Note: the PDK is modified. The flow below ran on ASAP7 with modified .lib files, in which the cells' delays, pin capacitances and power were randomly rescaled. The results are therefore not those of the original ASAP7. The other PDK files (.lef, .gds, wire RC) are unchanged.

$ cat config.mk
export PLATFORM = asap7
export DESIGN_NAME = rtc_bcd_cfg_flat
export DESIGN_NICKNAME = d
export VERILOG_FILES = /design/src/rtl/rtc_bcd_cfg_if.sv /design/src/rtl/rtc_bcd_cfg.sv /design/src/flat_wrapper.sv
export SDC_FILE = /design/constraint.sdc
export NUM_CORES = 1
export LEC_CHECK = 0
export ABC_AREA = 1
export BUFFER_PORTS_ARGS = -buffer_cell BUFx3_ASAP7_75t_R
export CAP_MARGIN = 10
export CORE_UTILIZATION = 55
export CORNER = TC
export CTS_CLUSTER_SIZE = 16
export DETAILED_ROUTE_END_ITERATION = 10
export PLACE_DENSITY = 0.86
export SYNTH_ARGS = -nofsm -noshare
export SYNTH_HDL_FRONTEND = slang
export SYNTH_SLANG_ARGS = --single-unit
export TC_NLDM_LIB_FILES = /design/modified/asap7sc7p5t_AO_RVT_TT_nldm_211120.lib /design/modified/asap7sc7p5t_INVBUF_RVT_TT_nldm_220122.lib /design/modified/asap7sc7p5t_OA_RVT_TT_nldm_211120.lib /design/modified/asap7sc7p5t_SIMPLE_RVT_TT_nldm_211120.lib /design/modified/asap7sc7p5t_SEQ_RVT_TT_nldm_220123.lib
$ cat constraint.sdc
# times in ps, capacitances in fF
create_clock -name clk -period 990 [get_ports clk]
set_input_delay 198 -clock clk [delete_from_list [all_inputs] [get_ports clk]]
set_output_delay 198 -clock clk [all_outputs]
set_load 1 [all_outputs]
$ cat src/rtl/rtc_bcd_cfg_if.sv
// rtc_bcd_cfg_if: control and display bundle of the BCD real-time clock.
// master drives controls and reads the display, slave is the clock core.
interface rtc_bcd_cfg_if;
  logic        en;
  logic        mode_12h;
  logic        ld;
  logic [23:0] ld_time;
  logic        ld_pm;
  logic        alm_set;
  logic [15:0] alm_time;
  logic        alm_clr;
  logic [3:0]  sl, sm, ml, mm, hl, hm;
  logic        pm;
  logic        sec_tick;
  logic        day_wrap;
  logic        ld_err;
  logic        alarm;

  modport master (
    output en, mode_12h, ld, ld_time, ld_pm,
    output alm_set, alm_time, alm_clr,
    input  sl, sm, ml, mm, hl, hm,
    input  pm, sec_tick, day_wrap, ld_err, alarm
  );

  modport slave (
    input  en, mode_12h, ld, ld_time, ld_pm,
    input  alm_set, alm_time, alm_clr,
    output sl, sm, ml, mm, hl, hm,
    output pm, sec_tick, day_wrap, ld_err, alarm
  );
endinterface

$ cat src/rtl/rtc_bcd_cfg.sv
// rtc_bcd_cfg: BCD hh:mm:ss clock, 24 h or 12 h AM/PM, validated load.
// Define ALARM_EN to build the hh:mm alarm compare and sticky flag.
module rtc_bcd_cfg #(
  parameter int TICK_DIV = 50_000_000
) (
  input logic          clk,
  input logic          rst,
  rtc_bcd_cfg_if.slave bus
);
  localparam int PS_W = $clog2(TICK_DIV + 1);
  localparam logic [PS_W-1:0] PS_TOP = PS_W'(TICK_DIV - 1);

  function automatic logic [6:0] hbin(input logic [7:0] hh);
    return 7'(hh[7:4]) * 7'd10 + 7'(hh[3:0]);
  endfunction

  function automatic logic [7:0] hbcd(input logic [6:0] h);
    logic [3:0] d;
    d = (h >= 7'd20) ? 4'd2 : (h >= 7'd10) ? 4'd1 : 4'd0;
    return {d, 4'(h - 7'(d) * 7'd10)};
  endfunction

  // {mm,ml,sm,sl}: tens digits 0-5, units 0-9
  function automatic logic ok_ms(input logic [15:0] v);
    return v[15:12] <= 4'd5 && v[11:8] <= 4'd9 &&
           v[7:4] <= 4'd5 && v[3:0] <= 4'd9;
  endfunction

  function automatic logic ok_hd(input logic [7:0] hh);
    return hh[7:4] <= 4'd2 && hh[3:0] <= 4'd9;
  endfunction

  logic [PS_W-1:0] ps, ps_n;
  logic [23:0]     tm, tm_n, adv;
  logic            pm, pm_n, adv_pm;
  logic            cur_12h;
  logic            tick, tick_n;
  logic            wrap, wrap_n, adv_wrap;
  logic            err, err_n;
  logic [6:0]      h_cur, h_nxt, h_cv, ld_h;
  logic            tick_raw, mode_edge, ld_ok;

  assign h_cur     = hbin(tm[23:16]);
  assign ld_h      = hbin(bus.ld_time[23:16]);
  assign tick_raw  = bus.en && (ps == PS_TOP);
  assign mode_edge = bus.mode_12h != cur_12h;
  assign ld_ok     = ok_ms(bus.ld_time[15:0]) &&
                     ok_hd(bus.ld_time[23:16]) &&
                     (bus.mode_12h ? (ld_h >= 7'd1 && ld_h <= 7'd12)
                                   : (ld_h <= 7'd23));

  // one-second advance of the displayed time with BCD carry chain
  always_comb begin
    adv      = tm;
    adv_pm   = pm;
    adv_wrap = 1'b0;
    h_nxt    = h_cur;
    if (tm[3:0] != 4'd9) begin
      adv[3:0] = tm[3:0] + 4'd1;
    end else begin
      adv[3:0] = 4'd0;
      if (tm[7:4] != 4'd5) begin
        adv[7:4] = tm[7:4] + 4'd1;
      end else begin
        adv[7:4] = 4'd0;
        if (tm[11:8] != 4'd9) begin
          adv[11:8] = tm[11:8] + 4'd1;
        end else begin
          adv[11:8] = 4'd0;
          if (tm[15:12] != 4'd5) begin
            adv[15:12] = tm[15:12] + 4'd1;
          end else begin
            adv[15:12] = 4'd0;
            if (cur_12h) begin
              unique case (1'b1)
                h_cur == 7'd11: begin
                  h_nxt    = 7'd12;
                  adv_pm   = ~pm;
                  adv_wrap = pm;
                end
                h_cur == 7'd12: h_nxt = 7'd1;
                default:        h_nxt = h_cur + 7'd1;
              endcase
            end else begin
              if (h_cur == 7'd23) begin
                h_nxt    = 7'd0;
                adv_wrap = 1'b1;
              end else begin
                h_nxt = h_cur + 7'd1;
              end
              adv_pm = h_nxt >= 7'd12;
            end
            adv[23:16] = hbcd(h_nxt);
          end
        end
      end
    end
  end

  // hour rewrite on a mode change; pm already means "afternoon" in both modes
  always_comb begin
    h_cv = h_cur;
    if (bus.mode_12h) begin
      unique case (1'b1)
        h_cur == 7'd0: h_cv = 7'd12;
        h_cur > 7'd12: h_cv = h_cur - 7'd12;
        default:       h_cv = h_cur;
      endcase
    end else begin
      unique case (1'b1)
        pm && h_cur != 7'd12:  h_cv = h_cur + 7'd12;
        !pm && h_cur == 7'd12: h_cv = 7'd0;
        default:               h_cv = h_cur;
      endcase
    end
  end

  // next state: load beats mode conversion beats tick
  always_comb begin
    ps_n   = ps;
    tm_n   = tm;
    pm_n   = pm;
    tick_n = 1'b0;
    wrap_n = 1'b0;
    err_n  = 1'b0;
    if (bus.ld && ld_ok) begin
      tm_n = bus.ld_time;
      pm_n = bus.mode_12h ? bus.ld_pm : (ld_h >= 7'd12);
      ps_n = '0;
    end else if (mode_edge) begin
      err_n        = bus.ld;
      tm_n[23:16]  = hbcd(h_cv);
      if (bus.en && !tick_raw) ps_n = ps + PS_W'(1);
    end else begin
      err_n = bus.ld;
      if (tick_raw) begin
        ps_n   = '0;
        tm_n   = adv;
        pm_n   = adv_pm;
        tick_n = 1'b1;
        wrap_n = adv_wrap;
      end else if (bus.en) begin
        ps_n = ps + PS_W'(1);
      end
    end
  end

  // time, prescaler and strobe registers
  always_ff @(posedge clk) begin
    if (!rst) begin
      ps      <= '0;
      tm      <= bus.mode_12h ? 24'h120000 : 24'h000000;
      pm      <= 1'b0;
      cur_12h <= bus.mode_12h;
      tick    <= 1'b0;
      wrap    <= 1'b0;
      err     <= 1'b0;
    end else begin
      ps      <= ps_n;
      tm      <= tm_n;
      pm      <= pm_n;
      cur_12h <= bus.mode_12h;
      tick    <= tick_n;
      wrap    <= wrap_n;
      err     <= err_n;
    end
  end

  assign bus.hm       = tm[23:20];
  assign bus.hl       = tm[19:16];
  assign bus.mm       = tm[15:12];
  assign bus.ml       = tm[11:8];
  assign bus.sm       = tm[7:4];
  assign bus.sl       = tm[3:0];
  assign bus.pm       = pm;
  assign bus.sec_tick = tick;
  assign bus.day_wrap = wrap;
  assign bus.ld_err   = err;

`ifdef ALARM_EN
  logic [15:0] alm;
  logic        alm_flag;
  logic [6:0]  adv_h, adv_h24;
  logic        alm_ok, hit;

  assign adv_h  = hbin(adv[23:16]);
  assign alm_ok = ok_ms({bus.alm_time[7:0], 8'h00}) &&
                  ok_hd(bus.alm_time[15:8]) &&
                  hbin(bus.alm_time[15:8]) <= 7'd23;

  // new time as a 24 h hour for the alarm compare
  always_comb begin
    adv_h24 = adv_h;
    if (cur_12h) begin
      if (adv_pm) adv_h24 = (adv_h == 7'd12) ? 7'd12 : adv_h + 7'd12;
      else        adv_h24 = (adv_h == 7'd12) ? 7'd0 : adv_h;
    end
  end

  assign hit = tick_n && adv_h24 == hbin(alm[15:8]) &&
               adv[15:0] == {alm[7:0], 8'h00};

  // alarm time register and sticky flag; clear wins over a match
  always_ff @(posedge clk) begin
    if (!rst) begin
      alm      <= 16'h0000;
      alm_flag <= 1'b0;
    end else begin
      if (bus.alm_set && alm_ok) alm <= bus.alm_time;
      if (bus.alm_clr)           alm_flag <= 1'b0;
      else if (hit)              alm_flag <= 1'b1;
    end
  end

  assign bus.alarm = alm_flag;
`else
  assign bus.alarm = 1'b0;
`endif
endmodule

$ cat src/flat_wrapper.sv
// flat-port wrapper written by rule: the top's interface ports become plain ports
module rtc_bcd_cfg_flat 
#(
  parameter int TICK_DIV = 50_000_000
)
  (clk, rst, bus_en, bus_mode_12h, bus_ld, bus_ld_time, bus_ld_pm, bus_alm_set, bus_alm_time, bus_alm_clr, bus_sl, bus_sm, bus_ml, bus_mm, bus_hl, bus_hm, bus_pm, bus_sec_tick, bus_day_wrap, bus_ld_err, bus_alarm);
  rtc_bcd_cfg_if bus_i ();
  input logic clk;
  input logic rst;
  input wire logic [$bits(bus_i.en)-1:0] bus_en;
  input wire logic [$bits(bus_i.mode_12h)-1:0] bus_mode_12h;
  input wire logic [$bits(bus_i.ld)-1:0] bus_ld;
  input wire logic [$bits(bus_i.ld_time)-1:0] bus_ld_time;
  input wire logic [$bits(bus_i.ld_pm)-1:0] bus_ld_pm;
  input wire logic [$bits(bus_i.alm_set)-1:0] bus_alm_set;
  input wire logic [$bits(bus_i.alm_time)-1:0] bus_alm_time;
  input wire logic [$bits(bus_i.alm_clr)-1:0] bus_alm_clr;
  output wire logic [$bits(bus_i.sl)-1:0] bus_sl;
  output wire logic [$bits(bus_i.sm)-1:0] bus_sm;
  output wire logic [$bits(bus_i.ml)-1:0] bus_ml;
  output wire logic [$bits(bus_i.mm)-1:0] bus_mm;
  output wire logic [$bits(bus_i.hl)-1:0] bus_hl;
  output wire logic [$bits(bus_i.hm)-1:0] bus_hm;
  output wire logic [$bits(bus_i.pm)-1:0] bus_pm;
  output wire logic [$bits(bus_i.sec_tick)-1:0] bus_sec_tick;
  output wire logic [$bits(bus_i.day_wrap)-1:0] bus_day_wrap;
  output wire logic [$bits(bus_i.ld_err)-1:0] bus_ld_err;
  output wire logic [$bits(bus_i.alarm)-1:0] bus_alarm;
  assign bus_i.en = bus_en;
  assign bus_i.mode_12h = bus_mode_12h;
  assign bus_i.ld = bus_ld;
  assign bus_i.ld_time = bus_ld_time;
  assign bus_i.ld_pm = bus_ld_pm;
  assign bus_i.alm_set = bus_alm_set;
  assign bus_i.alm_time = bus_alm_time;
  assign bus_i.alm_clr = bus_alm_clr;
  assign bus_sl = bus_i.sl;
  assign bus_sm = bus_i.sm;
  assign bus_ml = bus_i.ml;
  assign bus_mm = bus_i.mm;
  assign bus_hl = bus_i.hl;
  assign bus_hm = bus_i.hm;
  assign bus_pm = bus_i.pm;
  assign bus_sec_tick = bus_i.sec_tick;
  assign bus_day_wrap = bus_i.day_wrap;
  assign bus_ld_err = bus_i.ld_err;
  assign bus_alarm = bus_i.alarm;
  rtc_bcd_cfg #(.TICK_DIV(TICK_DIV)) u_core (.clk(clk), .rst(rst), .bus(bus_i));
endmodule
$ cat asap7_excerpts/config.mk
# From asap7/config.mk (excerpt)
# The design's config.mk overrides what is set with ?=.
export DONT_USE_CELLS          = *x1p*_ASAP7* *xp*_ASAP7*
export DONT_USE_CELLS          += SDF* ICG*
export PLACE_DENSITY ?= 0.60
export MIN_ROUTING_LAYER       ?= M2
export MIN_CLK_ROUTING_LAYER   ?= M4
export MAX_ROUTING_LAYER       ?= M7
$ cat asap7_excerpts/tech.lef
# From asap7/lef/asap7_tech_1x_201209.lef (excerpt)
LAYER M1
  TYPE ROUTING ;
  DIRECTION VERTICAL ;
  PITCH 0.036 ;
  WIDTH 0.018 ;
END M1
LAYER M2
  TYPE ROUTING ;
  DIRECTION HORIZONTAL ;
  WIDTH 0.018 ;
  PITCH 0.045 0.036 ;
END M2
LAYER M3
  TYPE ROUTING ;
  DIRECTION VERTICAL ;
  PITCH 0.036 ;
  WIDTH 0.018 ;
END M3
LAYER M4
  TYPE ROUTING ;
  DIRECTION HORIZONTAL ;
  PITCH 0.048 ;
  WIDTH 0.024 ;
END M4
LAYER M5
  TYPE ROUTING ;
  DIRECTION VERTICAL ;
  PITCH 0.048 ;
  WIDTH 0.024 ;
END M5
LAYER M6
  TYPE ROUTING ;
  DIRECTION HORIZONTAL ;
  PITCH 0.064 ;
  WIDTH 0.032 ;
END M6
LAYER M7
  TYPE ROUTING ;
  DIRECTION VERTICAL ;
  PITCH 0.064 ;
  WIDTH 0.032 ;
  TYPE ROUTING ;
  DIRECTION VERTICAL ;
END M7
# From asap7/lef/asap7sc7p5t_28_R_1x_220121a.lef (excerpt)
SITE asap7sc7p5t
  CLASS CORE ;
  SIZE 0.054 BY 0.270 ;
END asap7sc7p5t
$ cat asap7_excerpts/setRC.tcl
# From asap7/setRC.tcl (excerpt)
# Resistance in kohm and capacitance in fF, per um of wire. Final timing uses extracted values instead.
set_layer_rc -layer M2 -resistance 4.62311E-02 -capacitance 1.84542E-01
set_layer_rc -layer M3 -resistance 3.63251E-02 -capacitance 1.53955E-01
set_layer_rc -layer M4 -resistance 2.03083E-02 -capacitance 1.89434E-01
set_layer_rc -layer M5 -resistance 1.93005E-02 -capacitance 1.71593E-01
set_layer_rc -layer M6 -resistance 1.18619E-02 -capacitance 1.76146E-01
set_layer_rc -layer M7 -resistance 1.25311E-02 -capacitance 1.47030E-01
set_wire_rc -signal -resistance 3.23151E-02 -capacitance 1.73323E-01
set_wire_rc -clock -resistance 5.13971E-02 -capacitance 1.44549E-01
$ cat asap7_excerpts/modified/cells.lib
/* modified .lib (not the original values) */
/* An excerpt, not the whole library; the values are the modified ones that the flow read. Cells:
   for some kinds of gate, the type with the most total area after synthesis of run 1. It also
   covers part of the worst setup path after layout of run 1. Delay tables are given for some arcs
   of that path, cut to the rows and columns near its slews and loads. Where several tables fit an
   arc's edges, the slowest sets its delay; tables that set no delay on this path are left out.
   Further tables are examples, with their first few index points only. All files have the units and
   conditions of the first. Other cells, attributes and tables are omitted. */
/* /design/modified/asap7sc7p5t_AO_RVT_TT_nldm_211120.lib (modified) */
library (asap7sc7p5t_AO_RVT_TT_nldm_211120) {
  delay_model : table_lookup;
  capacitive_load_unit (1,ff);
  leakage_power_unit : "1pW";
  time_unit : "1ps";
  voltage_unit : "1V";
  input_threshold_pct_fall : 50;
  input_threshold_pct_rise : 50;
  nom_voltage : 0.7;
  output_threshold_pct_fall : 50;
  output_threshold_pct_rise : 50;
  slew_lower_threshold_pct_fall : 10;
  slew_lower_threshold_pct_rise : 10;
  slew_upper_threshold_pct_fall : 90;
  slew_upper_threshold_pct_rise : 90;
  lu_table_template (delay_template_7x7_x1) {
    variable_1 : input_net_transition;
    variable_2 : total_output_net_capacitance;
  }
  cell (AOI21x1_ASAP7_75t_R) {
    area : 0.11664;
    leakage_power () {
      value : 286.927;
    }
    pin (Y) {
      direction : output;
      function : "(!A1 * !B) + (!A2 * !B)";
      timing () {
        related_pin : "B";
        timing_sense : negative_unate;
        timing_type : combinational;
        when : "(A1 * !A2)";
        cell_rise (delay_template_7x7_x1) {
          index_1 ("20, 40, 80");
          index_2 ("2.88, 5.76, 11.52");
          values ( \
            "25.6904, 37.9546, 62.3613", \
            "32.7947, 45.241, 69.4858", \
            "43.0959, 59.0196, 84.5054" \
          );
        }
      }
    }
    pin (A1) {
      direction : input;
      capacitance : 1.3684;
      rise_capacitance : 1.35156;
      fall_capacitance : 1.3684;
    }
    pin (A2) {
      direction : input;
      capacitance : 1.18485;
      rise_capacitance : 1.18485;
      fall_capacitance : 1.18383;
    }
    pin (B) {
      direction : input;
      capacitance : 1.39528;
      rise_capacitance : 1.39528;
      fall_capacitance : 1.39285;
    }
  }
}
/* /design/modified/asap7sc7p5t_INVBUF_RVT_TT_nldm_220122.lib (modified) */
library (asap7sc7p5t_INVBUF_RVT_TT_nldm_211120) {
  lu_table_template (delay_template_7x7_x1) {
    variable_1 : input_net_transition;
    variable_2 : total_output_net_capacitance;
  }
  cell (BUFx2_ASAP7_75t_R) {
    area : 0.0729;
    leakage_power () {
      value : 225.103;
    }
    pin (Y) {
      direction : output;
      function : "A";
      timing () {
        related_pin : "A";
        timing_sense : positive_unate;
        timing_type : combinational;
        cell_rise (delay_template_7x7_x1) {
          index_1 ("5, 10");
          index_2 ("1.44, 2.88, 5.76");
          values ( \
            "22.795, 27.258, 35.3002", \
            "25.1878, 29.557, 37.7466" \
          );
        }
      }
    }
    pin (A) {
      direction : input;
      capacitance : 0.571679;
      rise_capacitance : 0.571679;
      fall_capacitance : 0.571626;
    }
  }
  cell (INVx1_ASAP7_75t_R) {
    area : 0.04374;
    leakage_power () {
      value : 83.3888;
    }
    pin (Y) {
      direction : output;
      function : "!A";
    }
    pin (A) {
      direction : input;
      capacitance : 0.681921;
      rise_capacitance : 0.681921;
      fall_capacitance : 0.681612;
    }
  }
  cell (INVx4_ASAP7_75t_R) {
    area : 0.08748;
    pin (Y) {
      direction : output;
      function : "!A";
      timing () {
        related_pin : "A";
        timing_sense : negative_unate;
        timing_type : combinational;
        cell_rise (delay_template_7x7_x1) {
          index_1 ("40, 80, 160, 320");
          index_2 ("2.88, 5.76, 11.52");
          values ( \
            "12.4202, 16.7714, 23.2637", \
            "16.7103, 22.6738, 31.7355", \
            "22.5315, 30.8717, 43.4844", \
            "30.6429, 42.0466, 59.1982" \
          );
        }
      }
    }
    pin (A) {
      direction : input;
      capacitance : 2.5701;
      rise_capacitance : 2.56971;
      fall_capacitance : 2.5701;
    }
  }
}
/* /design/modified/asap7sc7p5t_OA_RVT_TT_nldm_211120.lib (modified) */
library (asap7sc7p5t_OA_RVT_TT_nldm_211120) {
  lu_table_template (delay_template_7x7_x1) {
    variable_1 : input_net_transition;
    variable_2 : total_output_net_capacitance;
  }
  cell (OAI21x1_ASAP7_75t_R) {
    area : 0.11664;
    leakage_power () {
      value : 254.955;
    }
    pin (Y) {
      direction : output;
      function : "(!A1 * !A2) + (!B)";
      timing () {
        related_pin : "A2";
        timing_sense : negative_unate;
        timing_type : combinational;
        cell_fall (delay_template_7x7_x1) {
          index_1 ("20, 40, 80");
          index_2 ("0.72, 1.44");
          values ( \
            "11.8974, 14.443", \
            "15.0464, 18.1214", \
            "19.156, 23.2711" \
          );
        }
      }
    }
    pin (A1) {
      direction : input;
      capacitance : 1.54624;
      rise_capacitance : 1.54624;
      fall_capacitance : 1.5249;
    }
    pin (A2) {
      direction : input;
      capacitance : 1.32397;
      rise_capacitance : 1.32397;
      fall_capacitance : 1.32387;
    }
    pin (B) {
      direction : input;
      capacitance : 1.73846;
      rise_capacitance : 1.73548;
      fall_capacitance : 1.73846;
    }
  }
}
/* /design/modified/asap7sc7p5t_SIMPLE_RVT_TT_nldm_211120.lib (modified) */
library (asap7sc7p5t_SIMPLE_RVT_TT_nldm_211120) {
  lu_table_template (delay_template_7x7_x1) {
    variable_1 : input_net_transition;
    variable_2 : total_output_net_capacitance;
  }
  power_lut_template (power_template_7x7_x1) {
    variable_1 : input_transition_time;
    variable_2 : total_output_net_capacitance;
  }
  cell (AND2x4_ASAP7_75t_R) {
    area : 0.1458;
    pin (Y) {
      direction : output;
      function : "(A * B)";
      timing () {
        related_pin : "A";
        timing_sense : positive_unate;
        timing_type : combinational;
        cell_rise (delay_template_7x7_x1) {
          index_1 ("40, 80, 160");
          index_2 ("2.88, 5.76");
          values ( \
            "25.7475, 29.3724", \
            "31.0317, 34.7079", \
            "37.8458, 41.7197" \
          );
        }
      }
    }
    pin (A) {
      direction : input;
      capacitance : 1.28875;
      rise_capacitance : 1.28875;
      fall_capacitance : 1.26018;
    }
    pin (B) {
      direction : input;
      capacitance : 1.24289;
      rise_capacitance : 1.24167;
      fall_capacitance : 1.24289;
    }
  }
  cell (AND3x1_ASAP7_75t_R) {
    area : 0.08748;
    leakage_power () {
      value : 164.239;
    }
    pin (Y) {
      direction : output;
      function : "(A * B * C)";
    }
    pin (A) {
      direction : input;
      capacitance : 0.743091;
      rise_capacitance : 0.742269;
      fall_capacitance : 0.743091;
    }
    pin (B) {
      direction : input;
      capacitance : 0.696799;
      rise_capacitance : 0.696799;
      fall_capacitance : 0.681787;
    }
    pin (C) {
      direction : input;
      capacitance : 0.695885;
      rise_capacitance : 0.695885;
      fall_capacitance : 0.679489;
    }
  }
  cell (FAx1_ASAP7_75t_R) {
    area : 0.20412;
    leakage_power () {
      value : 339.502;
    }
    pin (CON) {
      direction : output;
      function : "(!A * !B) + (!A * !CI) + (!B * !CI)";
      timing () {
        related_pin : "CI";
        timing_sense : negative_unate;
        timing_type : combinational;
        when : "(!A * B)";
        cell_rise (delay_template_7x7_x1) {
          index_1 ("40, 80, 160");
          index_2 ("2.88, 5.76, 11.52");
          values ( \
            "41.3637, 61.2968, 101.044", \
            "52.9969, 73.1106, 112.264", \
            "70.1432, 95.6974, 136.913" \
          );
        }
      }
    }
    pin (SN) {
      direction : output;
      function : "(A * B * !CI) + (A * !B * CI) + (!A * B * CI) + (!A * !B * !CI)";
    }
    pin (A) {
      direction : input;
      capacitance : 2.30197;
      rise_capacitance : 2.29735;
      fall_capacitance : 2.30197;
    }
    pin (B) {
      direction : input;
      capacitance : 2.51585;
      rise_capacitance : 2.51478;
      fall_capacitance : 2.51585;
    }
    pin (CI) {
      direction : input;
      capacitance : 1.88302;
      rise_capacitance : 1.8803;
      fall_capacitance : 1.88302;
    }
  }
  cell (NAND2x1_ASAP7_75t_R) {
    area : 0.08748;
    leakage_power () {
      value : 201.63;
    }
    pin (Y) {
      direction : output;
      function : "(!A) + (!B)";
      timing () {
        related_pin : "A";
        timing_sense : negative_unate;
        timing_type : combinational;
        cell_fall (delay_template_7x7_x1) {
          index_1 ("20, 40, 80");
          index_2 ("1.44, 2.88");
          values ( \
            "15.2434, 20.4017", \
            "18.9186, 24.9482", \
            "23.795, 31.5116" \
          );
        }
      }
    }
    pin (A) {
      direction : input;
      capacitance : 1.33675;
      rise_capacitance : 1.33675;
      fall_capacitance : 1.28786;
    }
    pin (B) {
      direction : input;
      capacitance : 1.33695;
      rise_capacitance : 1.33494;
      fall_capacitance : 1.33695;
    }
  }
  cell (NOR2x1_ASAP7_75t_R) {
    area : 0.08748;
    leakage_power () {
      value : 163.305;
    }
    pin (Y) {
      direction : output;
      function : "(!A * !B)";
      timing () {
        related_pin : "B";
        timing_sense : negative_unate;
        timing_type : combinational;
        cell_fall (delay_template_7x7_x1) {
          index_1 ("20, 40, 80, 160");
          index_2 ("0.72, 1.44, 2.88, 5.76, 11.52");
          values ( \
            "14.0185, 17.8009, 23.8404, 35.1588, 57.6227", \
            "18.334, 23.4893, 31.4452, 43.6726, 66.0821", \
            "24.2261, 31.1526, 42.1253, 58.4431, 83.66", \
            "32.3702, 41.8217, 56.75, 79.3086, 112.918" \
          );
        }
      }
    }
    pin (A) {
      direction : input;
      capacitance : 1.09148;
      rise_capacitance : 1.05048;
      fall_capacitance : 1.09148;
    }
    pin (B) {
      direction : input;
      capacitance : 1.10873;
      rise_capacitance : 1.10873;
      fall_capacitance : 1.10603;
    }
  }
  cell (OR3x1_ASAP7_75t_R) {
    area : 0.08748;
    leakage_power () {
      value : 155.095;
    }
    pin (Y) {
      direction : output;
      function : "(A) + (B) + (C)";
      timing () {
        related_pin : "A";
        timing_sense : positive_unate;
        timing_type : combinational;
        cell_rise (delay_template_7x7_x1) {
          index_1 ("5, 10, 20");
          index_2 ("0.72, 1.44");
          values ( \
            "10.7768, 13.2556", \
            "12.1341, 14.6083", \
            "14.4629, 16.943" \
          );
        }
      }
      internal_power () {
        related_pin : "C";
        rise_power (power_template_7x7_x1) {
          index_1 ("5, 10, 20");
          index_2 ("0.72, 1.44");
          values ( \
            "0.101428, 0.105672", \
            "0.0976886, 0.101853", \
            "0.0937962, 0.0970528" \
          );
        }
      }
    }
    pin (A) {
      direction : input;
      capacitance : 0.579679;
      rise_capacitance : 0.579679;
      fall_capacitance : 0.577624;
    }
    pin (B) {
      direction : input;
      capacitance : 0.542001;
      rise_capacitance : 0.530908;
      fall_capacitance : 0.542001;
    }
    pin (C) {
      direction : input;
      capacitance : 0.542281;
      rise_capacitance : 0.530154;
      fall_capacitance : 0.542281;
    }
  }
  cell (TIELOx1_ASAP7_75t_R) {
    area : 0.04374;
    leakage_power () {
      value : 2.05293;
    }
    pin (L) {
      direction : output;
      function : "0";
    }
  }
  cell (XOR2x2_ASAP7_75t_R) {
    area : 0.16038;
    leakage_power () {
      value : 346.978;
    }
    pin (Y) {
      direction : output;
      function : "(A * !B) + (!A * B)";
      timing () {
        related_pin : "B";
        timing_sense : negative_unate;
        timing_type : combinational;
        when : "A";
        cell_rise (delay_template_7x7_x1) {
          index_1 ("10, 20, 40, 80");
          index_2 ("1.44, 2.88, 5.76");
          values ( \
            "27.4199, 30.4524, 35.6443", \
            "30.1915, 33.2236, 38.431", \
            "34.8926, 37.9773, 43.1813", \
            "41.6013, 44.6317, 49.8318" \
          );
        }
      }
      internal_power () {
        related_pin : "B";
        when : "!A";
        rise_power (power_template_7x7_x1) {
          index_1 ("5, 10");
          index_2 ("1.44, 2.88, 5.76");
          values ( \
            "0.194098, 0.200168, 0.207928", \
            "0.191351, 0.197756, 0.205624" \
          );
        }
      }
    }
    pin (A) {
      direction : input;
      capacitance : 1.2155;
      rise_capacitance : 1.10767;
      fall_capacitance : 1.2155;
    }
    pin (B) {
      direction : input;
      capacitance : 1.28308;
      rise_capacitance : 1.28308;
      fall_capacitance : 1.27292;
    }
  }
}
/* /design/modified/asap7sc7p5t_SEQ_RVT_TT_nldm_220123.lib (modified) */
library (asap7sc7p5t_SEQ_RVT_TT_nldm_220123) {
  lu_table_template (delay_template_7x7) {
    variable_1 : input_net_transition;
    variable_2 : total_output_net_capacitance;
  }
  power_lut_template (passive_power_template_7x1) {
    variable_1 : input_transition_time;
  }
  cell (DFFHQNx1_ASAP7_75t_R) {
    area : 0.2916;
    leakage_power () {
      value : 413.527;
    }
    pin (QN) {
      direction : output;
      function : "IQN";
      timing () {
        related_pin : "CLK";
        timing_sense : non_unate;
        timing_type : rising_edge;
        cell_rise (delay_template_7x7) {
          index_1 ("40, 80");
          index_2 ("5.76, 11.52, 23.04");
          values ( \
            "72.5562, 93.13, 132.833", \
            "79.0266, 99.5959, 139.302" \
          );
        }
      }
    }
    pin (CLK) {
      direction : input;
      capacitance : 0.441504;
      rise_capacitance : 0.441254;
      fall_capacitance : 0.441504;
      internal_power () {
        when : "(!D * !QN)";
        fall_power (passive_power_template_7x1) {
          index_1 ("5, 10, 20");
          values ( \
            "0.791895, 0.787159, 0.779018" \
          );
        }
      }
    }
    pin (D) {
      direction : input;
      capacitance : 0.519704;
      rise_capacitance : 0.519704;
      fall_capacitance : 0.516807;
    }
    ff (IQN,IQNN) {
      clocked_on : "CLK";
      next_state : "!D";
    }
  }
}
The following results are with the modified .lib, not the original.
The excerpt's cells in the synthesized netlist of run 1
Instances and area: DFFHQNx1 (number 53, area 15.455 µm²); OR3x1 (number 49, area 4.287 µm²); XOR2x2 (number 25, area 4.010 µm²); INVx1 (number 89, area 3.893 µm²); AOI21x1 (number 28, area 3.266 µm²); NOR2x1 (number 34, area 2.974 µm²); OAI21x1 (number 24, area 2.799 µm²); AND3x1 (number 28, area 2.449 µm²); NAND2x1 (number 26, area 2.274 µm²); BUFx2 (number 12, area 0.875 µm²); FAx1 (number 4, area 0.816 µm²); AND2x4 (number 1, area 0.146 µm²); INVx4 (number 1, area 0.087 µm²); TIELOx1 (number 1, area 0.044 µm²); other types (29) (number 154, area 17.292 µm²); total (number 529, area 60.667 µm²).

Worst setup path after layout of run 1, arc by arc
Loads are pin plus wire capacitance. Wire resistance can move a delay away from a plain table lookup.

Kind: register -> register. Clock arrival at the launching flip-flop: 79.4 ps.

Arc by arc: DFFHQNx1 (pins CLK to QN, transitions rise to rise, input wire delay 0.0 ps, slew at the input 58.5 ps, fanout 8, load 12.22 fF, arc delay 97.7 ps); NOR2x1 (pins B to Y, transitions rise to fall, input wire delay 1.7 ps, slew at the input 104.2 ps, fanout 1, load 2.10 fF, arc delay 39.8 ps); FAx1 (pins CI to CON, transitions fall to rise, input wire delay 0.2 ps, slew at the input 44.7 ps, fanout 2, load 3.80 fF, arc delay 49.0 ps); FAx1 (pins CI to SN, transitions rise to fall, input wire delay 0.1 ps, slew at the input 76.5 ps, fanout 4, load 6.40 fF, arc delay 140.8 ps); INVx4 (pins A to Y, transitions fall to rise, input wire delay 1.3 ps, slew at the input 135.2 ps, fanout 6, load 6.38 fF, arc delay 29.3 ps); NOR2x1 (pins B to Y, transitions rise to fall, input wire delay 0.6 ps, slew at the input 36.3 ps, fanout 7, load 6.93 fF, arc delay 46.4 ps); INVx1 (pins A to Y, transitions fall to rise, input wire delay 0.4 ps, slew at the input 83.4 ps, fanout 3, load 3.06 fF, arc delay 33.4 ps); NAND2x1 (pins A to Y, transitions rise to fall, input wire delay 0.2 ps, slew at the input 39.4 ps, fanout 1, load 1.49 fF, arc delay 18.9 ps); AOI21x1 (pins A2 to Y, transitions fall to rise, input wire delay 0.2 ps, slew at the input 23.8 ps, fanout 1, load 1.83 fF, arc delay 21.2 ps); AOI21x1 (pins B to Y, transitions rise to fall, input wire delay 0.3 ps, slew at the input 39.0 ps, fanout 4, load 3.93 fF, arc delay 28.1 ps); AOI21x1 (pins B to Y, transitions fall to rise, input wire delay 0.4 ps, slew at the input 50.5 ps, fanout 5, load 5.10 fF, arc delay 45.5 ps); AND2x4 (pins A to Y, transitions rise to rise, input wire delay 0.8 ps, slew at the input 63.1 ps, fanout 1, load 1.90 fF, arc delay 27.5 ps); OAI21x1 (pins B to Y, transitions rise to fall, input wire delay 0.2 ps, slew at the input 10.8 ps, fanout 3, load 5.97 fF, arc delay 26.6 ps); NAND2x2 (pins A to Y, transitions fall to rise, input wire delay 0.7 ps, slew at the input 47.6 ps, fanout 3, load 4.39 fF, arc delay 35.6 ps); OAI21x1 (pins A2 to Y, transitions rise to fall, input wire delay 0.3 ps, slew at the input 39.7 ps, fanout 1, load 1.31 fF, arc delay 17.5 ps); XOR2x2 (pins B to Y, transitions fall to rise, input wire delay 0.1 ps, slew at the input 26.6 ps, fanout 1, load 1.68 fF, arc delay 32.2 ps); AOI21x1 (pins A2 to Y, transitions rise to fall, input wire delay 0.2 ps, slew at the input 11.2 ps, fanout 1, load 1.46 fF, arc delay 12.4 ps); OAI21x1 (pins A2 to Y, transitions fall to rise, input wire delay 0.1 ps, slew at the input 23.6 ps, fanout 1, load 0.90 fF, arc delay 16.7 ps).

Arrival time: 806.1 ps. Required time: 1060.4 ps. Path slack: 254.2 ps.

The following results are with the modified .lib, not the original.
==> results.toml, run 1 <==
[worst_setup_path]
crit_buf_inv = 2
worstPathMaxFanout = 8
start_kind = "register"
regToRegStartpoint = "u_core.tm[20]"
crit_path_end_kind = "register"
critPathMaxStageDelay_ps = 141
cp.required_ps = 1060
crit_arrival_ps = 806
worst-setup-path-type = "register to register"
crit_top_cell = "AOI21x1"
crit_chain = "NOR2x1, FAx1, FAx1, INVx4, NOR2x1, INVx1, NAND2x1, AOI21x1, AOI21x1, AOI21x1, AND2x4, OAI21x1, NAND2x2, OAI21x1, XOR2x2, AOI21x1, OAI21x1"
crit_family = "adder cells"
slowest_stage = "FAx1"
reg2reg_slack_ps = 254
critPathLaunch = "u_core.tm[20]"

[final_layout]
multi_input_area_um2 = 38.5
num_antenna_cells = 0
final_cells = 645
final_design_area_no_fill_um2 = 65.9
syn2layout_area_growth_pct = 8.58
seqCellArea_um2 = 15.5
fin_nets = 620
fillers = 564
drive_gt1_frac = 0.255

[sta]
min_period_ps = 736
timing.fmax_mhz = 1360
setup_violations = 0
final-hold-violation-count = 0
min_period_over_period = 0.743
worst_slew_pin_slew_ps = 171
holdWs_ps = 54.2
max_slew_margin = 0.467
slew_viol_final = 0
skew_ps = 7.96
tns_ps = 0
rsz0062_at_grt = "no"

[clock_network]
clkSlewWorstSetupHoldPaths_ps = 59
clock_latency_ps = 80
cts_setup_buffers = 0
cts.repair.resized = 0
numCtsBuffers = 5
htreeDepth = 2
clock-sinks = 53
ctsRootBufferMaster = "BUFx2"
postCtsHoldBufs = 0
cts_buffer_depth = 2
cts_tree = "built"

[route]
drtIter0Drc = 105
num_vias = 4626
drt-m2-wl_um = 438
wl_m3_um = 582
final_antenna_net_count = 0
routed_wl_mm = 1.17
drc = 0
viasPerCell = 7.17
m4WireLength_um = 128
first_pass_iters = 4
routedWlPerCell_um = 1.82

[grt]
grt_pass1_wl_mm = 1.91
grt_max_degree = 23
first_global_vias = 4335
grt_overflow_total = 0
grt_use_total = 0.0918

[pwr]
max-vdd-ir-drop_mv = 4.65
pwr-share-comb = 0.702
power_density_mw_per_mm2 = 6930
leakage_nw = 99.0
swShare = 0.427
p_clk_frac = 0.063
p_seq_frac = 0.235
p_int_w = 0.000261
switchingPower_w = 0.000195

[floorplanning]
row_count = 38
die-width_um = 12.5
die-area_um2 = 156
initial_utilization = 0.564
die_y_um = 12.5
ios = 77
core_area_um2 = 107

[flow_run]
drv_cap = 0

[placed_design]
gp_congestion = 0.567
hpwlAfterDp_um = 936
dpl-instance-area_um2 = 65.3
io_buffers = 55
dpl.cell_count = 637

[synth]
syn_inst = 529
avgSynthCellArea_um2 = 0.115
async_flop_share = 0
yosysWarnings = 1
synth_area_um2 = 60.7
yosysSeqAreaShare = 0.255
ys_ff_latch = 53
ys.flop_type = "DFFHQNx1"
ys_types = 43

[worst_hold_path]
hold_class = "register to register"
hp-start = "u_core.tm[10]"

[run_status]
status = "finished, final reports clean"
## registers in the layout, summed over array words and instances (netlist names)
name                 cells
u_core.bus.day_wrap      1
u_core.bus.ld_err        1
u_core.bus.pm            1
u_core.bus.sec_tick      1
u_core.cur_12h           1
u_core.ps               26
u_core.tm               22
## synth_stat cells, types with 2 or more instances
| cell | instances | share of area |
|---|---|---|
| AO21x1 | 25 | 0.036 |
| BUFx3 | 5 | 0.0072 |
| BUFx2 | 12 | 0.014 |
| AND3x1 | 28 | 0.040 |
| OR3x1 | 49 | 0.071 |
| AO32x1 | 8 | 0.015 |
| AOI22x1 | 2 | 0.0048 |
| BUFx8 | 2 | 0.0058 |
| NAND2x1 | 26 | 0.037 |
| OAI21x1 | 24 | 0.046 |
| DFFHQNx1 | 53 | 0.25 |
| INVx1 | 89 | 0.064 |
| AND2x2 | 18 | 0.026 |
| OA211x2 | 5 | 0.0096 |
| OR2x2 | 2 | 0.0029 |
| AOI211x1 | 3 | 0.0087 |
| BUFx6f | 4 | 0.0096 |
| AO22x1 | 12 | 0.026 |
| OR5x1 | 10 | 0.019 |
| OAI22x1 | 7 | 0.017 |
| XNOR2x2 | 5 | 0.013 |
| AOI21x1 | 28 | 0.054 |
| FAx1 | 4 | 0.013 |
| NAND2x2 | 3 | 0.0072 |
| INVx2 | 2 | 0.0019 |
| OR4x1 | 16 | 0.027 |
| NOR2x1 | 34 | 0.049 |
| XOR2x2 | 25 | 0.066 |
| OA21x2 | 14 | 0.024 |
## routing by layer
layer	GRT usage	part of all wire	vias up
M1	-	-	1857
M2	0.215	0.37	2458
M7	0	0	-
M4	0.0191	0.11	43
M3	0.194	0.50	268
M5	0.0143	0.020	0
M6	0	0	0
## worst reg2reg max path, stage by stage, from the launching register on
cell and delay, ps:
DFFHQNx1 98, NOR2x1 42, FAx1 49, FAx1 141
INVx4 31, NOR2x1 47, INVx1 34, NAND2x1 19
AOI21x1 21, AOI21x1 28, AOI21x1 46, AND2x4 28
OAI21x1 27, NAND2x2 36, OAI21x1 18, XOR2x2 32
AOI21x1 13, OAI21x1 17
## final timing paths
kind | end | depth (start not counted)
worst min-delay path | u_core.tm[10] | 1
worst max-delay path | u_core.tm[19] | 17
worst max register to register | u_core.tm[19] | 17
worst min register to register | u_core.tm[10] | 1
## final cells by class
cell class,count,share of cell area
tap,76,0.0336
sequential,53,0.235
timing repair buffer,55,0.0730
clock buffer,6,0.00664
inverter,93,0.0633
clock inverter,2,0.00177
multi-input combinational,357,0.585
tie,3,0.00199
## logic make-up (layout without fill, tap and decap cells)
family,after synthesis,count (layout),share of synthesized area
and+or+nand+nor,191,191,0.291
AOI/OAI and AO/OA,131,131,0.248
buffers and inverters,118,156,0.109
DFF,53,53,0.255
xor gates and xnor gates,31,31,0.0822
adders and majority gates,4,4,0.0135
other,1,3,0.000721
## per-stage QoR
step / power [W] / setup WS, ps / util
2_1_floorplan: 0.000404 / 320 / -
3_3_place_gp: 0.000425 / 234 / 0.608
3_5_place_dp: 0.000431 / 227 / 0.608
4_1_cts: 0.000456 / 261 / 0.613
5_1_grt: 0.000470 / 228 / 0.613
6_report: 0.000456 / 254 / 0.613
## power by group through the flow
stage,Combinational (W),Clock (W),Sequential (W)
2_1_floorplan,0.000298,0,0.000106
3_3_place_gp,0.000314,0,0.000111
3_5_place_dp,0.000319,0,0.000111
4_1_cts,0.000320,0.0000288,0.000107
5_1_grt,0.000331,0.0000305,0.000108
6_report,0.000320,0.0000286,0.000107
## cell usage in the layout (no fill, tap or decap), types with 2 or more instances in the layout
cell type   n
INVx1      89
BUFx3      55
DFFHQNx1   53
OR3x1      49
NOR2x1     34
AOI21x1    28
AND3x1     28
NAND2x1    26
XOR2x2     25
AO21x1     25
OAI21x1    24
AND2x2     18
OR4x1      16
OA21x2     14
AO22x1     12
OR5x1      10
AO32x1      8
OAI22x1     7
BUFx2       6
XNOR2x2     5
OA211x2     5
INVx2       4
FAx1        4
NAND2x2     3
AOI211x1    3
TIELOx1     3
OR2x2       2
AOI22x1     2
(Power assumes the default switching activity.)
==> inputs of run 2 (changes only) <==
clock period = 680 ps   (was 990 ps; I/O delays follow)
The following results are with the modified .lib, not the original.
==> run 2 against run 1 <==
Via count increased by 2.5%. Utilization increased by 0.41 points. Largest power group unchanged. Clock skew increased by 0.13 ps. Critical path type unchanged. Combinational power increased by 49%.
==> results.toml, run 2 (synthesis results as in run 1) <==
[run_status]
status = "finished, final reports clean"

[worst_setup_path]
critPathLaunch = "u_core.tm[17]"
crit_arrival_ps = 721
crit_path_end_kind = "register"
rr_worst_depth = 17
regToRegStartpoint = "u_core.tm[17]"
cp.required_ps = 753
worst-setup-path-type = "register to register"
reg2reg_to = "u_core.tm[19]"
start_kind = "register"
worstPathMaxFanout = 7
reg2reg_slack_ps = 32

[pwr]
switchingPower_w = 0.000286
p_clk_frac = 0.063
swShare = 0.425
power_density_mw_per_mm2 = 10100
p_int_w = 0.000386
pwr-share-comb = 0.712
leakage_nw = 100
fin_total_pwr_w = 0.000672
p_seq_frac = 0.226
max-vdd-ir-drop_mv = 6.28

[floorplanning]
core_area_um2 = 107
die-area_um2 = 156
die-width_um = 12.5
die_y_um = 12.5
ios = 77
initial_utilization = 0.564
row_count = 38

[route]
drc = 0
routed_wl_mm = 1.19
num_vias = 4741
routedWlPerCell_um = 1.83
first_pass_iters = 4
drtIter0Drc = 86
viasPerCell = 7.29
final_antenna_net_count = 0

[sta]
min_period_over_period = 0.953
final-hold-violation-count = 0
setup_violations = 0
slew_viol_final = 0
timing.fmax_mhz = 1540
tns_ps = 0
max_slew_margin = 0.546
worst_slew_pin_slew_ps = 145
rsz0062_at_grt = "no"
skew_ps = 8.09
min_period_ps = 648

[clock_network]
cts.repair.resized = 0
numCtsBuffers = 5
cts_buffer_depth = 2
cts_tree = "built"
htreeDepth = 2
clock_latency_ps = 81
postCtsHoldBufs = 0
cts_setup_buffers = 0
ctsRootBufferMaster = "BUFx2"
clkSlewWorstSetupHoldPaths_ps = 62
clock-sinks = 53

[worst_hold_path]
hold_depth = 1
hold_class = "register to register"
hp-start = "u_core.tm[10]"
worstHoldEndpoint = "u_core.tm[10]"

[grt]
grt_overflow_total = 0
grt_use_total = 0.0938
first_global_vias = 4418
grt_max_degree = 23
grt_pass1_wl_mm = 1.95

[final_layout]
drive_gt1_frac = 0.261
largest_reg_flops = 26
reg.largest.list = "u_core.ps (26), u_core.tm (22)"
fillers = 557
regMostFlops = "u_core.ps"
layout_common_cells = "INVx1 (89), BUFx3 (60), DFFHQNx1 (53), OR3x1 (49), NOR2x1 (34)"
num_antenna_cells = 0
syn2layout_area_growth_pct = 9.30
final_common_cell = "INVx1"
fin_nets = 625

[placed_design]
hpwlAfterDp_um = 958
gp_congestion = 0.560
io_buffers = 55

[flow_run]
drv_cap = 0
run 2: cell count changes in the layout (fill, tap and decap cells not counted), sizes merged:
cell,previous run,this run
BUF,61,66
run 2: how the worst max path moves through the flow:
stage	end	slack, ps	cells after the start
after floorplan	u_core.tm[19]	28	17
after global placement	u_core.tm[19]	51	17
after detailed placement	u_core.tm[19]	42	17
after CTS	u_core.tm[19]	39	17
after global routing	u_core.tm[19]	13	17
final	u_core.tm[19]	32	17
run 2: critical path: stages (launching register included):
cell	delay, ps
DFFHQNx1	78
NOR2x1	37
FAx1	48
FAx1	58
BUFx3	43
INVx4	13
NOR2x1	44
AND3x1	48
AOI21x1	29
OR3x1	33
AOI21x1	34
AND2x4	30
OAI21x1	27
NAND2x2	35
OAI21x1	17
XOR2x2	32
AOI21x1	13
OAI21x1	16
run 2: power by group through the flow:
stage / clock network, W / logic [W] / registers [W]
after floorplan: 0 / 0.000433 / 0.000154
after global placement: 0 / 0.000469 / 0.000157
after detailed placement: 0 / 0.000477 / 0.000157
after CTS: 0.0000419 / 0.000477 / 0.000152
after global routing: 0.0000445 / 0.000495 / 0.000152
final: 0.0000421 / 0.000478 / 0.000152
run 2: per-stage QoR:
| stage | setup slack (ps) | instance area [um2] | hold WS (ps) | util | instances |
|---|---|---|---|---|---|
| final | 31.8 | 66.3 | 53.1 | 0.617 | 650 |
| after global routing | 13.2 | 66.3 | 54.3 | 0.617 | 650 |
| after CTS | 39.4 | 66.3 | 52.8 | 0.617 | 650 |
| after global placement | 51.0 | 65.8 | 51.9 | 0.612 | 642 |
| after detailed placement | 42.4 | 65.8 | 53.0 | 0.612 | 642 |
| after floorplan | 27.7 | 60.8 | 50.6 | - | 531 |
run 2: metal layers:
| layer | GRT usage | routed length, um |
|---|---|---|
| M6 | 0 | 0 |
| M5 | 0.0192 | 33 |
| M7 | 0 | 0 |
| M2 | 0.220 | 420 |
| M3 | 0.192 | 584 |
| M4 | 0.0230 | 150 |
run 2: final cells by class:
type	count	area [um2]	share of cell area
multi-input combinational	357	38.5	0.581
sequential	53	15.5	0.233
timing repair buffer	60	5.25	0.0792
inverter	93	4.17	0.0629
tap	76	2.22	0.0334
clock buffer	6	0.437	0.00660
tie	3	0.131	0.00198
clock inverter	2	0.117	0.00176
